File: src/rtl/bin2bcd_pkg.sv
// Shared types for the streaming binary-to-BCD converter.
// dabble_adjust is the per-digit correction applied before every shift.
package bin2bcd_pkg;

  typedef enum logic [1:0] {
    IDLE    = 2'd0,
    CONVERT = 2'd1,
    DONE    = 2'd2
  } state_t;

  typedef logic [3:0] bcd_digit_t;

  function automatic bcd_digit_t dabble_adjust(bcd_digit_t d);
    return (d >= 4'd5) ? d + 4'd3 : d;
  endfunction

endpackage

File: src/rtl/dabble_step.sv
// One combinational double-dabble step: adjust every digit, then shift in one magnitude bit.
// carry_out is the bit pushed out of the top digit, i.e. a sign that the value no longer fits.
module dabble_step
  import bin2bcd_pkg::*;
#(
  parameter int DIGIT_COUNT = 5
) (
  input  bcd_digit_t [DIGIT_COUNT-1:0] bcd_in,
  input  logic                         mag_msb,
  output bcd_digit_t [DIGIT_COUNT-1:0] bcd_out,
  output logic                         carry_out
);

  bcd_digit_t [DIGIT_COUNT-1:0] adj;

  always_comb begin
    adj = '0;
    for (int i = 0; i < DIGIT_COUNT; i++) begin
      adj[i] = dabble_adjust(bcd_in[i]);
    end
  end

  assign {carry_out, bcd_out} = {adj, mag_msb};

endmodule

File: src/rtl/bin2bcd_stream.sv
// Streaming binary-to-BCD converter, BITS_PER_CYCLE double-dabble steps per clock,
// optional two's-complement input, saturating overflow and output backpressure.
//   state   | meaning
//   IDLE    | waiting for an input word
//   CONVERT | shifting magnitude bits into the BCD register
//   DONE    | result presented, waiting for out_ready
module bin2bcd_stream
  import bin2bcd_pkg::*;
#(
  parameter int WIDTH          = 16,
  parameter int DIGIT_COUNT    = 5,
  parameter int BITS_PER_CYCLE = 1,
  parameter int SIGNED         = 0
) (
  input  logic                        clk,
  input  logic                        reset,
  input  logic                        in_valid,
  output logic                        in_ready,
  input  logic [WIDTH-1:0]            in_data,
  output logic                        out_valid,
  input  logic                        out_ready,
  output logic [DIGIT_COUNT-1:0][3:0] out_digits,
  output logic                        out_sign,
  output logic                        out_overflow,
  output logic                        busy
);

  localparam int N  = WIDTH / BITS_PER_CYCLE;
  localparam int CW = $clog2(N + 1);

  if (WIDTH % BITS_PER_CYCLE != 0) begin : g_bpc_check
    $error("bin2bcd_stream: BITS_PER_CYCLE must divide WIDTH");
  end

  state_t                       state, state_next;
  bcd_digit_t [DIGIT_COUNT-1:0] bcd_q;
  logic [WIDTH-1:0]             mag_q;
  logic                         sign_q;
  logic                         ovf_q;
  logic [CW-1:0]                cnt_q;

  logic                         accept;
  logic                         last_step;
  logic                         sign_in;
  logic [WIDTH-1:0]             mag_in;
  logic                         ovf_next;
  logic [BITS_PER_CYCLE-1:0]    carry;
  bcd_digit_t [DIGIT_COUNT-1:0] chain [BITS_PER_CYCLE+1];

  assign accept    = in_valid && in_ready;
  assign last_step = (state == CONVERT) && (cnt_q == CW'(N - 1));
  assign sign_in   = (SIGNED != 0) ? in_data[WIDTH-1] : 1'b0;
  // Unsigned negate: the most negative input maps to 2**(WIDTH-1) without wrapping.
  assign mag_in    = sign_in ? (~in_data) + WIDTH'(1) : in_data;

  assign chain[0] = bcd_q;
  for (genvar s = 0; s < BITS_PER_CYCLE; s++) begin : g_step
    dabble_step #(.DIGIT_COUNT(DIGIT_COUNT)) u_step (
      .bcd_in    (chain[s]),
      .mag_msb   (mag_q[WIDTH-1-s]),
      .bcd_out   (chain[s+1]),
      .carry_out (carry[s])
    );
  end
  assign ovf_next = ovf_q | (|carry);

  always_ff @(posedge clk or negedge reset) begin
    if (!reset) state <= IDLE;
    else        state <= state_next;
  end

  always_comb begin
    state_next = state;
    unique case (state)
      IDLE:    if (in_valid)  state_next = CONVERT;
      CONVERT: if (last_step) state_next = DONE;
      DONE:    if (out_ready) state_next = in_valid ? CONVERT : IDLE;
      default: state_next = IDLE;
    endcase
  end

  always_comb begin
    in_ready  = 1'b0;
    out_valid = 1'b0;
    busy      = 1'b1;
    unique case (state)
      IDLE: begin
        in_ready = 1'b1;
        busy     = 1'b0;
      end
      CONVERT: ;
      DONE: begin
        out_valid = 1'b1;
        in_ready  = out_ready;
      end
      default: ;
    endcase
  end

  always_ff @(posedge clk or negedge reset) begin
    if (!reset) begin
      bcd_q  <= '0;
      mag_q  <= '0;
      sign_q <= 1'b0;
      ovf_q  <= 1'b0;
      cnt_q  <= '0;
    end else if (accept) begin
      bcd_q  <= '0;
      mag_q  <= mag_in;
      sign_q <= sign_in;
      ovf_q  <= 1'b0;
      cnt_q  <= '0;
    end else if (state == CONVERT) begin
      bcd_q  <= chain[BITS_PER_CYCLE];
      mag_q  <= mag_q << BITS_PER_CYCLE;
      ovf_q  <= ovf_next;
      cnt_q  <= cnt_q + CW'(1);
    end
  end

  // Output registers load only on the final step so they hold the last result otherwise.
  always_ff @(posedge clk or negedge reset) begin
    if (!reset) begin
      out_digits   <= '0;
      out_sign     <= 1'b0;
      out_overflow <= 1'b0;
    end else if (last_step) begin
      out_digits   <= ovf_next ? {DIGIT_COUNT{4'd9}} : chain[BITS_PER_CYCLE];
      out_sign     <= sign_q;
      out_overflow <= ovf_next;
    end
  end

endmodule

File: config.mk
export PLATFORM = asap7
export DESIGN_NAME = bin2bcd_stream
export DESIGN_NICKNAME = d
export VERILOG_FILES = /design/src/rtl/bin2bcd_pkg.sv /design/src/rtl/dabble_step.sv /design/src/rtl/bin2bcd_stream.sv
export SDC_FILE = /design/constraint.sdc
export NUM_CORES = 1
export LEC_CHECK = 0
export BUFFER_PORTS_ARGS = -buffer_cell BUFx2_ASAP7_75t_R
export CAP_MARGIN = 20
export CORE_MARGIN = 1.5
export CORE_UTILIZATION = 53
export CORNER = BC
export CTS_BUF_LIST = BUFx8_ASAP7_75t_R
export CTS_CLUSTER_SIZE = 20
export DETAILED_ROUTE_END_ITERATION = 6
export GPL_TIMING_DRIVEN = 1
export PLACE_DENSITY = 0.75
export SLEW_MARGIN = 15
export SYNTH_ARGS = -nofsm -noshare
export SYNTH_HDL_FRONTEND = slang
export SYNTH_SLANG_ARGS = --single-unit
File: constraint.sdc
# times in ps, capacitances in fF
create_clock -name clk -period 210 [get_ports clk]
set_input_delay 21 -clock clk [delete_from_list [all_inputs] [get_ports clk]]
set_output_delay 21 -clock clk [all_outputs]
set_load 1 [all_outputs]
==> results of run 1 <==
-- registers in the layout (all words and copies together) (netlist names) --
signal and cells:
bcd_q 20, cnt_q 5, mag_q 16, out_digits 20, out_overflow 1, ovf_q 1, state 2
-- through the flow --
stage / util [%] / area, um2 / instances / worst slack (ps)
2_1_floorplan: - / 49.8 / 376 / 19.6
3_3_place_gp: 63.6 / 54.8 / 482 / 17.1
3_5_place_dp: 63.6 / 54.8 / 482 / 15.2
4_1_cts: 66.0 / 56.9 / 498 / 12.8
5_1_grt: 66.1 / 57.0 / 499 / 6.55
6_report: 66.1 / 57.0 / 499 / 10.4
-- cell usage in the layout, fill, tap and decap left out, types with 6 or more instances in the layout --
cell | netlist | final
XNOR2x2 | 6 | 6
BUFx8 | 0 | 10
BUFx2 | 13 | 45
AO21x1 | 43 | 43
NAND2x1 | 14 | 14
AO32x1 | 24 | 24
NOR2x1 | 6 | 6
TIEHIx1 | 1 | 65
INVx1 | 55 | 57
OA21x2 | 16 | 16
OA22x2 | 10 | 10
DFFASRHQNx1 | 65 | 65
OAI22x1 | 20 | 20
BUFx3 | 4 | 10
AND2x2 | 12 | 12
-- how the worst max path moves through the flow --
stage,start,endpoint,cells past startpoint
finish,cnt_q[2],out_digits[7],4
global route,cnt_q[2],out_digits[6],4
CTS,cnt_q[2],out_digits[10],4
detailed placement,cnt_q[2],out_digits[6],4
global placement,cnt_q[2],out_digits[12],4
floorplan,cnt_q[0],out_digits[10],5
-- cells by family after synthesis --
group | synth area share [%]
buffers and inverters | 8.61
AOI/OAI and AO/OA | 28.5
other | 0.186
DFF | 52.4
and+or+nand+nor | 8.30
xor gates and xnor gates | 2.05
-- power by group through the flow --
stage | combinational (mW) | sequential, mW | clock, mW
global route | 1.16 | 0.867 | 0.411
floorplan | 0.912 | 0.849 | 0
global placement | 1.10 | 0.860 | 0
detailed placement | 1.11 | 0.863 | 0
CTS | 1.11 | 0.856 | 0.396
finish | 1.11 | 0.854 | 0.394
-- tightest hold or removal path, cell delays in order --
cell and delay, ps:
BUFx2 12, INVx1 5, AO21x1 14
-- cell type report --
class | count | share of cell area, %
Sequential cell | 65 | 43.2
Tie cell | 66 | 5.06
Clock buffer | 10 | 3.07
Tap cell | 68 | 3.48
Clock inverter | 5 | 0.511
Multi-Input combinational cell | 170 | 32.0
Inverter | 56 | 4.32
Timing Repair Buffer | 59 | 8.31
-- Yosys cell counts (2+ instances only) --
cell type / count / share of area, %
AO21x1: 43 / 8.0
AND3x1: 4 / 0.74
OR3x1: 4 / 0.74
BUFx6f: 2 / 0.62
BUFx3: 4 / 0.74
AND2x2: 12 / 2.2
OA21x2: 16 / 3.5
OR4x1: 2 / 0.43
AOI21x1: 2 / 0.50
NOR2x1: 6 / 1.1
DFFASRHQNx1: 65 / 52
OA211x2: 3 / 0.74
XNOR2x2: 6 / 2.0
NAND2x1: 14 / 2.6
OA22x2: 10 / 3.1
BUFx2: 13 / 2.0
INVx1: 55 / 5.1
OAI22x1: 20 / 6.2
AO32x1: 24 / 5.9
-- per-layer routing --
metal,wire (um),share of wire (%),GRT usage [%],vias up
M7,0,0,0,-
M1,-,-,-,1242
M3,449,50,15.3,206
M6,0,0,0,0
M5,22,2.5,1.81,0
M2,324,36,15.4,1902
M4,95,11,3.06,33
==> impl_metrics.env, run 1 <==
export IMPL_status="completed"
export IMPL_slowest_stage="OR3x2"
export IMPL_comb_power_share_pct=47.2
export IMPL_htreeDepth=3
export IMPL_cts_path_max_buffers=2
export IMPL_path_common_cell="OR4x1"
export IMPL_maxCapViolCount=0
export IMPL_die_h_um=12.4
export IMPL_area_growth_pct=21.2
export IMPL_synth_distinct_cells=26
export IMPL_num_antenna_cells=0
export IMPL_cp_end_kind="flop"
export IMPL_cts_setup_buffers=0
export IMPL_multi_input_area_um2=18.3
export IMPL_dp_hpwl_um=610
export IMPL_num_vias=3383
export IMPL_firstDrtPassIters=4
export IMPL_worstRegToRegCells=4
export IMPL_min_to="state[1]"
export IMPL_fin_crit_sh_pct=95.1
export IMPL_cpLargestDelayFamily="simple AND/OR/NAND/NOR gates"
export IMPL_port_buffers=43
export IMPL_yosys_warnings=1
export IMPL_cts_clk_slew_worst_paths_ps=11
export IMPL_routedWlPerCell_um=1.79
export IMPL_detail_route_vias_per_cell=6.78
export IMPL_cts_resized=0
export IMPL_p_int_mw=1.51
export IMPL_slew_violations=0
export IMPL_switchingPower_uw=856
export IMPL_totalWireLength_um=891
export IMPL_path_cells="OR4x1 > OR4x1 > OR3x2 > OA22x2"
export IMPL_critPathKind="flop to flop"
export IMPL_die_w_um=12.4
export IMPL_rsz0062_at_grt="false"
export IMPL_die_area_um2=154
export IMPL_gp_congestion=0.543
export IMPL_seqCellArea_um2=24.6
export IMPL_worst_pin_slew_ps=98.7
export IMPL_fill_cells=469
export IMPL_min_delay_start="out_ready"
export IMPL_critPathMaxStageDelay_ps=52
export IMPL_layout_nets=447
export IMPL_cts_sinks=65
export IMPL_grt_pass1_vias=3147
export IMPL_grt_use_total_pct=7.30
export IMPL_io_pins=45
export IMPL_async_flop_share_pct=100
export IMPL_yosys_most_used_dff="DFFASRHQNx1"
export IMPL_hold_path_class="input pin to flop"
export IMPL_path_buf_inv=0
export IMPL_power_leakage_nw=24.9
export IMPL_numCtsBuffers=9
export IMPL_irDropWorstVdd_mv=8.45
export IMPL_p_seq_share_pct=36.2
export IMPL_cp_data_required_time_ps=245
export IMPL_slew_headroom_pct=69.2
export IMPL_grt_max_degree=66
export IMPL_ys_ff_latch=65
export IMPL_drc=0
export IMPL_syn_area_um2=47.1
export IMPL_post_route_min_period_ps=200
export IMPL_fin_skew_ps=2.22
export IMPL_critPathMaxFanout=20
export IMPL_switching_share_pct=36.2
export IMPL_start_kind="flop"
export IMPL_powerDensity_nw_per_um2=41400
export IMPL_cts_tree="done"
export IMPL_finalHoldViolCount=0
export IMPL_synthesis_instances=312
export IMPL_coreArea_um2=86.3
export IMPL_ant_nets=0
export IMPL_p_total_mw=2.36
export IMPL_syn_area_per_cell_um2=0.151
export IMPL_fmax_mhz=5010
export IMPL_hold_buffers=1
export IMPL_cts_root_buf="BUFx8"
export IMPL_start_util_pct=54.5
export IMPL_reg2reg_from="cnt_q[2]"
export IMPL_r2r_slack_ps=10
export IMPL_fin_hold_ws_ps=1.33
export IMPL_critPathArrivalTime_ps=235
export IMPL_yosysSeqAreaShare_pct=52.4
export IMPL_clockPowerShare_pct=16.7
export IMPL_gr_total_overflow=0
export IMPL_rr_endpoint="out_digits[7]"
export IMPL_grt_pass1_wl_um=1470
export IMPL_drive_above_1_share_pct=28.1
export IMPL_min_delay_path_depth=3
export IMPL_setup_tns_ps=0
export IMPL_rows=34
export IMPL_setup_viol=0
export IMPL_drt_iter0_markers=108
export IMPL_worstSkewPairLatency_ps=40
Power figures use the tool's default switching activity.
==> run 2, diff against run 1 <==
- ABC_AREA: default -> 1
- CORE_UTILIZATION: 53 -> 45
- PLACE_DENSITY: 0.75 -> 0.66
==> run 2 against run 1 <==
Against the previous run: clock skew hardly changed; register-to-register slack better by 2 ps; first-iteration DRC count is 32% lower; total power is 18% higher; non-clock buffer count is 11 higher; sequential power is 9.6% higher; clock power is 1% lower; sequential share of layout area is 3.8 points lower; via count is 2.6% lower; critical path type unchanged.
==> impl_metrics.env, run 2 <==
export IMPL_detail_route_vias_per_cell=5.95
export IMPL_yosys_warnings=1
export IMPL_p_seq_share_pct=33.5
export IMPL_fin_crit_sh_pct=93.9
export IMPL_start_util_pct=45.9
export IMPL_gp_congestion=0.513
export IMPL_maxCapViolCount=0
export IMPL_firstDrtPassIters=4
export IMPL_num_antenna_cells=0
export IMPL_yosysSeqAreaShare_pct=47.9
export IMPL_finalHoldViolCount=0
export IMPL_final_cell_mix="INVx1 (69), DFFASRHQNx1 (65), TIEHIx1 (65)"
export IMPL_synth_distinct_cells=26
export IMPL_cts_path_max_buffers=2
export IMPL_yosys_most_used_dff="DFFASRHQNx1"
export IMPL_slew_violations=0
export IMPL_fin_skew_ps=2.18
export IMPL_coreArea_um2=112
export IMPL_die_h_um=13.7
export IMPL_fin_area_um2=62.5
export IMPL_gr_total_overflow=0
export IMPL_num_vias=3294
export IMPL_ant_nets=0
export IMPL_die_w_um=13.7
export IMPL_power_leakage_nw=28.1
export IMPL_p_int_mw=1.58
export IMPL_cts_tree="done"
export IMPL_rsz0062_at_grt="false"
export IMPL_start_kind="flop"
export IMPL_drive_above_1_share_pct=26.1
export IMPL_cp_data_required_time_ps=235
export IMPL_ys_ff_latch=65
export IMPL_setup_viol=0
export IMPL_numCtsBuffers=9
export IMPL_layout_nets=491
export IMPL_cp_end_kind="flop"
export IMPL_totalWireLength_um=901
export IMPL_grt_pass1_vias=3128
export IMPL_cts_setup_buffers=0
export IMPL_hold_path_class="input pin to flop"
export IMPL_critPathMaxFanout=23
export IMPL_htreeDepth=3
export IMPL_grt_pass1_wl_um=1530
export IMPL_grt_max_degree=31
export IMPL_critical_path_startpoint="state[1]"
export IMPL_critPathKind="flop to flop"
export IMPL_min_delay_start="out_ready"
export IMPL_grt_use_total_pct=6.21
export IMPL_top_regs="bcd_q x20, out_digits x20, mag_q x16"
export IMPL_synth_area_leaders="DFFASRHQNx1 (48%), OAI21x1 (10%), NAND2x1 (6.0%), INVx1 (5.8%), XOR2x2 (4.7%)"
export IMPL_drc=0
export IMPL_syn_area_um2=51.4
export IMPL_cts_sinks=65
export IMPL_synth_top_area_cell="DFFASRHQNx1"
export IMPL_fmax_mhz=5070
export IMPL_drt_iter0_markers=73
export IMPL_layout_setup_ws_ps=12.7
export IMPL_synthesis_instances=342
export IMPL_slew_headroom_pct=64.8
export IMPL_worst_pin_slew_ps=113
export IMPL_layout_commonest_cell="INVx1"
export IMPL_worstRegToRegCells=7
export IMPL_status="completed"
export IMPL_worstSkewPairLatency_ps=40
export IMPL_cts_clk_slew_worst_paths_ps=11
export IMPL_min_delay_path_depth=3
export IMPL_io_pins=45
export IMPL_rows=39
export IMPL_powerDensity_nw_per_um2=44700
export IMPL_setup_tns_ps=0
export IMPL_dp_hpwl_um=662
export IMPL_area_growth_pct=21.5
export IMPL_detailedPlace_worstSlack_ps=13.9
export IMPL_postPlaceCellArea_um2=59.2
export IMPL_post_route_min_period_ps=197
export IMPL_async_flop_share_pct=100
export IMPL_port_buffers=43
export IMPL_synth_top_area_share_pct=47.9
export IMPL_switching_share_pct=43.3
export IMPL_routedWlPerCell_um=1.63
export IMPL_comb_power_share_pct=52.5
export IMPL_syn_area_per_cell_um2=0.150
export IMPL_die_area_um2=187
export IMPL_synth_most_common_cell="INVx1"
export IMPL_synthTopCellsByCount="INVx1 (68), DFFASRHQNx1 (65), OAI21x1 (44)"
export IMPL_irDropWorstVdd_mv=13.6
export IMPL_reg2reg_from="state[1]"
export IMPL_switchingPower_mw=1.21
export IMPL_cts_root_buf="BUFx8"
export IMPL_critPathArrivalTime_ps=222
export IMPL_clockPowerShare_pct=13.9
## run 2: cell count changes after synthesis, moves of 13 or more
cell,change
AO21x1,-41
AO32x1,-24
AOI21x1,+18
AOI22x1,+15
INVx1,+13
NAND2x1,+21
OAI21x1,+43
OAI22x1,-14
XOR2x2,+15
## run 2: cells by family (layout without fill, tap and decap cells)
group | after synthesis | count (layout) | share of synthesized area (%)
AO/OA/AOI/OAI | 105 | 105 | 25.2
buffers and inverters | 88 | 158 | 9.13
AND/OR/NAND/NOR | 67 | 67 | 12.9
flip-flops | 65 | 65 | 47.9
XOR/XNOR | 15 | 15 | 4.68
other | 2 | 66 | 0.170
## run 2: worst paths after layout
| path | endpoint | slack, ps |
|---|---|---|
| max | out_digits[8] | 13 |
| max reg2reg | out_digits[8] | 13 |
| min | state[1] | 1 |
| min in group asynchronous | bcd_q[0] | 8 |
| min reg2reg | mag_q[12] | 38 |
| max in group asynchronous | mag_q[15] | 141 |
## run 2: area by class of cell
class | count | area [um2]
Inverter | 72 | 3.22
Clock buffer | 9 | 1.57
Multi-Input combinational cell | 187 | 22.0
Fill cell | 582 | 49.6
Tie cell | 66 | 2.89
Timing Repair Buffer | 70 | 5.42
Tap cell | 78 | 2.27
Clock inverter | 7 | 0.452
Sequential cell | 65 | 24.6
## run 2: metrics by stage
stage               total power, mW  cells  utilization (%)  hold WS [ps]
global placement               2.39    521             52.8          33.9
floorplan                      2.22    406                -          4.10
detailed placement             2.41    521             52.8          34.5
CTS                            2.81    554             55.8         0.377
finish                         2.79    554             55.8          1.46
global route                   2.91    554             55.8         0.643
## run 2: power by group through the flow
stage / logic (mW) / clock network (mW) / registers, mW
6_report: 1.47 / 0.389 / 0.936
5_1_grt: 1.54 / 0.410 / 0.953
4_1_cts: 1.47 / 0.394 / 0.938
3_5_place_dp: 1.46 / 0 / 0.947
3_3_place_gp: 1.45 / 0 / 0.944
2_1_floorplan: 1.30 / 0 / 0.919
## run 2: per-layer routing
metal | wire (um) | part of all wire (%) | global-route usage (%)
M2 | 370 | 41 | 14.5
M3 | 441 | 49 | 11.8
M4 | 60 | 6.7 | 2.12
M5 | 30 | 3.3 | 2.07
M6 | 0 | 0 | 0
M7 | 0 | 0 | 0
## run 2: critical path, cell delays in order (launching register included)
cell         delay (ps)
DFFASRHQNx1          53
INVx1                18
NOR2x2               18
INVx2                13
NOR2x2               14
INVx3                32
NAND2x1              17
NAND2x2              12
## run 2: timing repair
item,in CTS,in global routing
gates resized for setup,0,0
hold buffers,17,0
endpoints found under the hold margin,21,0
==> run 3, diff against run 2 <==
- PLACE_DENSITY: 0.66 -> 0.64
==> run 3 against run 2 <==
Against the previous run: total power up 4.2%; cell count up 0.36%; first-iteration DRC count down 15%; critical path type unchanged.
==> impl_metrics.env, run 3 (synthesis gave the netlist of run 2 again) <==
export IMPL_status="completed"
export IMPL_final_util_pct=56.5
export IMPL_switchingPower_mw=1.20
export IMPL_grt_pass1_vias=3190
export IMPL_die_area_um2=187
export IMPL_critPathMaxStageDelay_ps=53
export IMPL_p_total_mw=2.91
export IMPL_comb_power_share_pct=50.8
export IMPL_grt_max_degree=51
export IMPL_wl_m2_um=369
export IMPL_cts_clk_slew_worst_paths_ps=11
export IMPL_num_antenna_cells=0
export IMPL_io_pins=45
export IMPL_powerDensity_nw_per_um2=45900
export IMPL_die_h_um=13.7
export IMPL_gr_total_overflow=0
export IMPL_cts_resized=0
export IMPL_irDropWorstVdd_mv=16.3
export IMPL_fill_cells=603
export IMPL_rows=39
export IMPL_cts_sinks=65
export IMPL_drt_iter0_markers=62
export IMPL_final_cell_mix="INVx1 (68), DFFASRHQNx1 (65), TIEHIx1 (65)"
export IMPL_hold_buffers=18
export IMPL_maxCapViolCount=0
export IMPL_start_util_pct=45.9
export IMPL_p_seq_share_pct=32.2
export IMPL_firstDrtPassIters=3
export IMPL_layout_nets=493
export IMPL_slowest_stage="DFFASRHQNx1"
export IMPL_num_vias=3328
export IMPL_post_route_min_period_ps=194
export IMPL_switching_share_pct=41.4
export IMPL_r2r_slack_ps=16
export IMPL_hold_path_class="input pin to flop"
export IMPL_cp_data_required_time_ps=235
export IMPL_start_kind="flop"
export IMPL_setup_viol=0
export IMPL_p_int_mw=1.71
export IMPL_finalHoldViolCount=0
export IMPL_port_buffers=43
export IMPL_path_cells="INVx1 > NOR2x2 > INVx2 > NOR2x2 > INVx3 > NAND2x1 > NAND2x2"
export IMPL_route_m4_wl_um=68
export IMPL_fin_skew_ps=2.36
export IMPL_cts_root_buf="BUFx8"
export IMPL_path_buf_inv=3
export IMPL_fmax_mhz=5160
export IMPL_worst_pin_slew_ps=74.0
export IMPL_critPathMaxFanout=23
export IMPL_layout_commonest_cell="INVx1"
export IMPL_rsz0062_at_grt="false"
export IMPL_routedWlPerCell_um=1.66
export IMPL_cts_path_max_buffers=2
export IMPL_slew_violations=0
export IMPL_ant_nets=0
export IMPL_worstSkewPairLatency_ps=40
export IMPL_wl_m3_um=447
export IMPL_cts_setup_buffers=0
export IMPL_setup_tns_ps=0
export IMPL_gp_congestion=0.542
export IMPL_drive_above_1_share_pct=26.6
export IMPL_cts_tree="done"
export IMPL_htreeDepth=3
export IMPL_critPathKind="flop to flop"
export IMPL_cp_end_kind="flop"
export IMPL_die_w_um=13.7
export IMPL_drc=0
export IMPL_path_common_cell="NOR2x2"
export IMPL_fin_crit_sh_pct=92.4
export IMPL_totalWireLength_um=921
export IMPL_detail_route_vias_per_cell=5.99
export IMPL_grt_pass1_wl_um=1580
export IMPL_slew_headroom_pct=76.9
export IMPL_multi_input_area_um2=22.0
export IMPL_dp_hpwl_um=670
export IMPL_critPathArrivalTime_ps=219
export IMPL_area_growth_pct=23.2
export IMPL_fin_hold_ws_ps=1.27
export IMPL_top_regs="bcd_q x20, out_digits x20, mag_q x16"
export IMPL_power_leakage_nw=29.1
export IMPL_numCtsBuffers=9
export IMPL_grt_use_total_pct=6.35
export IMPL_cpLargestDelayFamily="buffers and inverters"
export IMPL_clockPowerShare_pct=17.0
export IMPL_seqCellArea_um2=24.6
export IMPL_coreArea_um2=112
run 3: final cells by class:
class	instances	share of cell area, %
Tie cell	66	4.56
Clock inverter	1	0.0921
Inverter	72	5.09
Clock buffer	15	4.14
Multi-Input combinational cell	187	34.7
Tap cell	78	3.59
Sequential cell	65	38.9
Timing Repair Buffer	72	8.91
run 3: path summary, 6_finish.rpt:
path                                 from       endpoint  cells after the start
min in group asynchronous           reset       bcd_q[0]                      3
worst max register to register   state[1]  out_digits[8]                      7
worst max-delay path             state[1]  out_digits[8]                      7
worst min-delay path            out_ready       state[1]                      3
max in group asynchronous           reset       mag_q[5]                      3
worst min register to register   mag_q[4]       mag_q[4]                      1
run 3: worst min-delay path: stages:
cell    delay, ps
BUFx2          11
INVx1           5
AO21x1         15
run 3: stage by stage:
step	worst slack [ps]	instance area, um2	cells
3_3_place_gp	21.2	59.3	522
3_5_place_dp	18.8	59.3	522
6_report	16.0	63.3	556
4_1_cts	16.6	63.3	556
5_1_grt	7.32	63.3	556
2_1_floorplan	33.4	54.2	406
run 3: power by group through the flow:
stage          clock network (mW)  logic (mW)  registers, mW
3_3_place_gp                    0        1.46          0.945
4_1_cts                     0.499        1.49          0.938
5_1_grt                     0.515        1.57          0.952
2_1_floorplan                   0        1.30          0.919
3_5_place_dp                    0        1.48          0.947
6_report                    0.494        1.48          0.937
run 3: metal layers:
layer  vias up  share of wire (%)  GRT usage, %
M2        1890                 40          14.6
M4          38                7.4          2.02
M6           0                  0             0
M1        1275                  -             -
M7           -                  0             0
M5           0                3.9          2.60
M3         125                 49          12.0
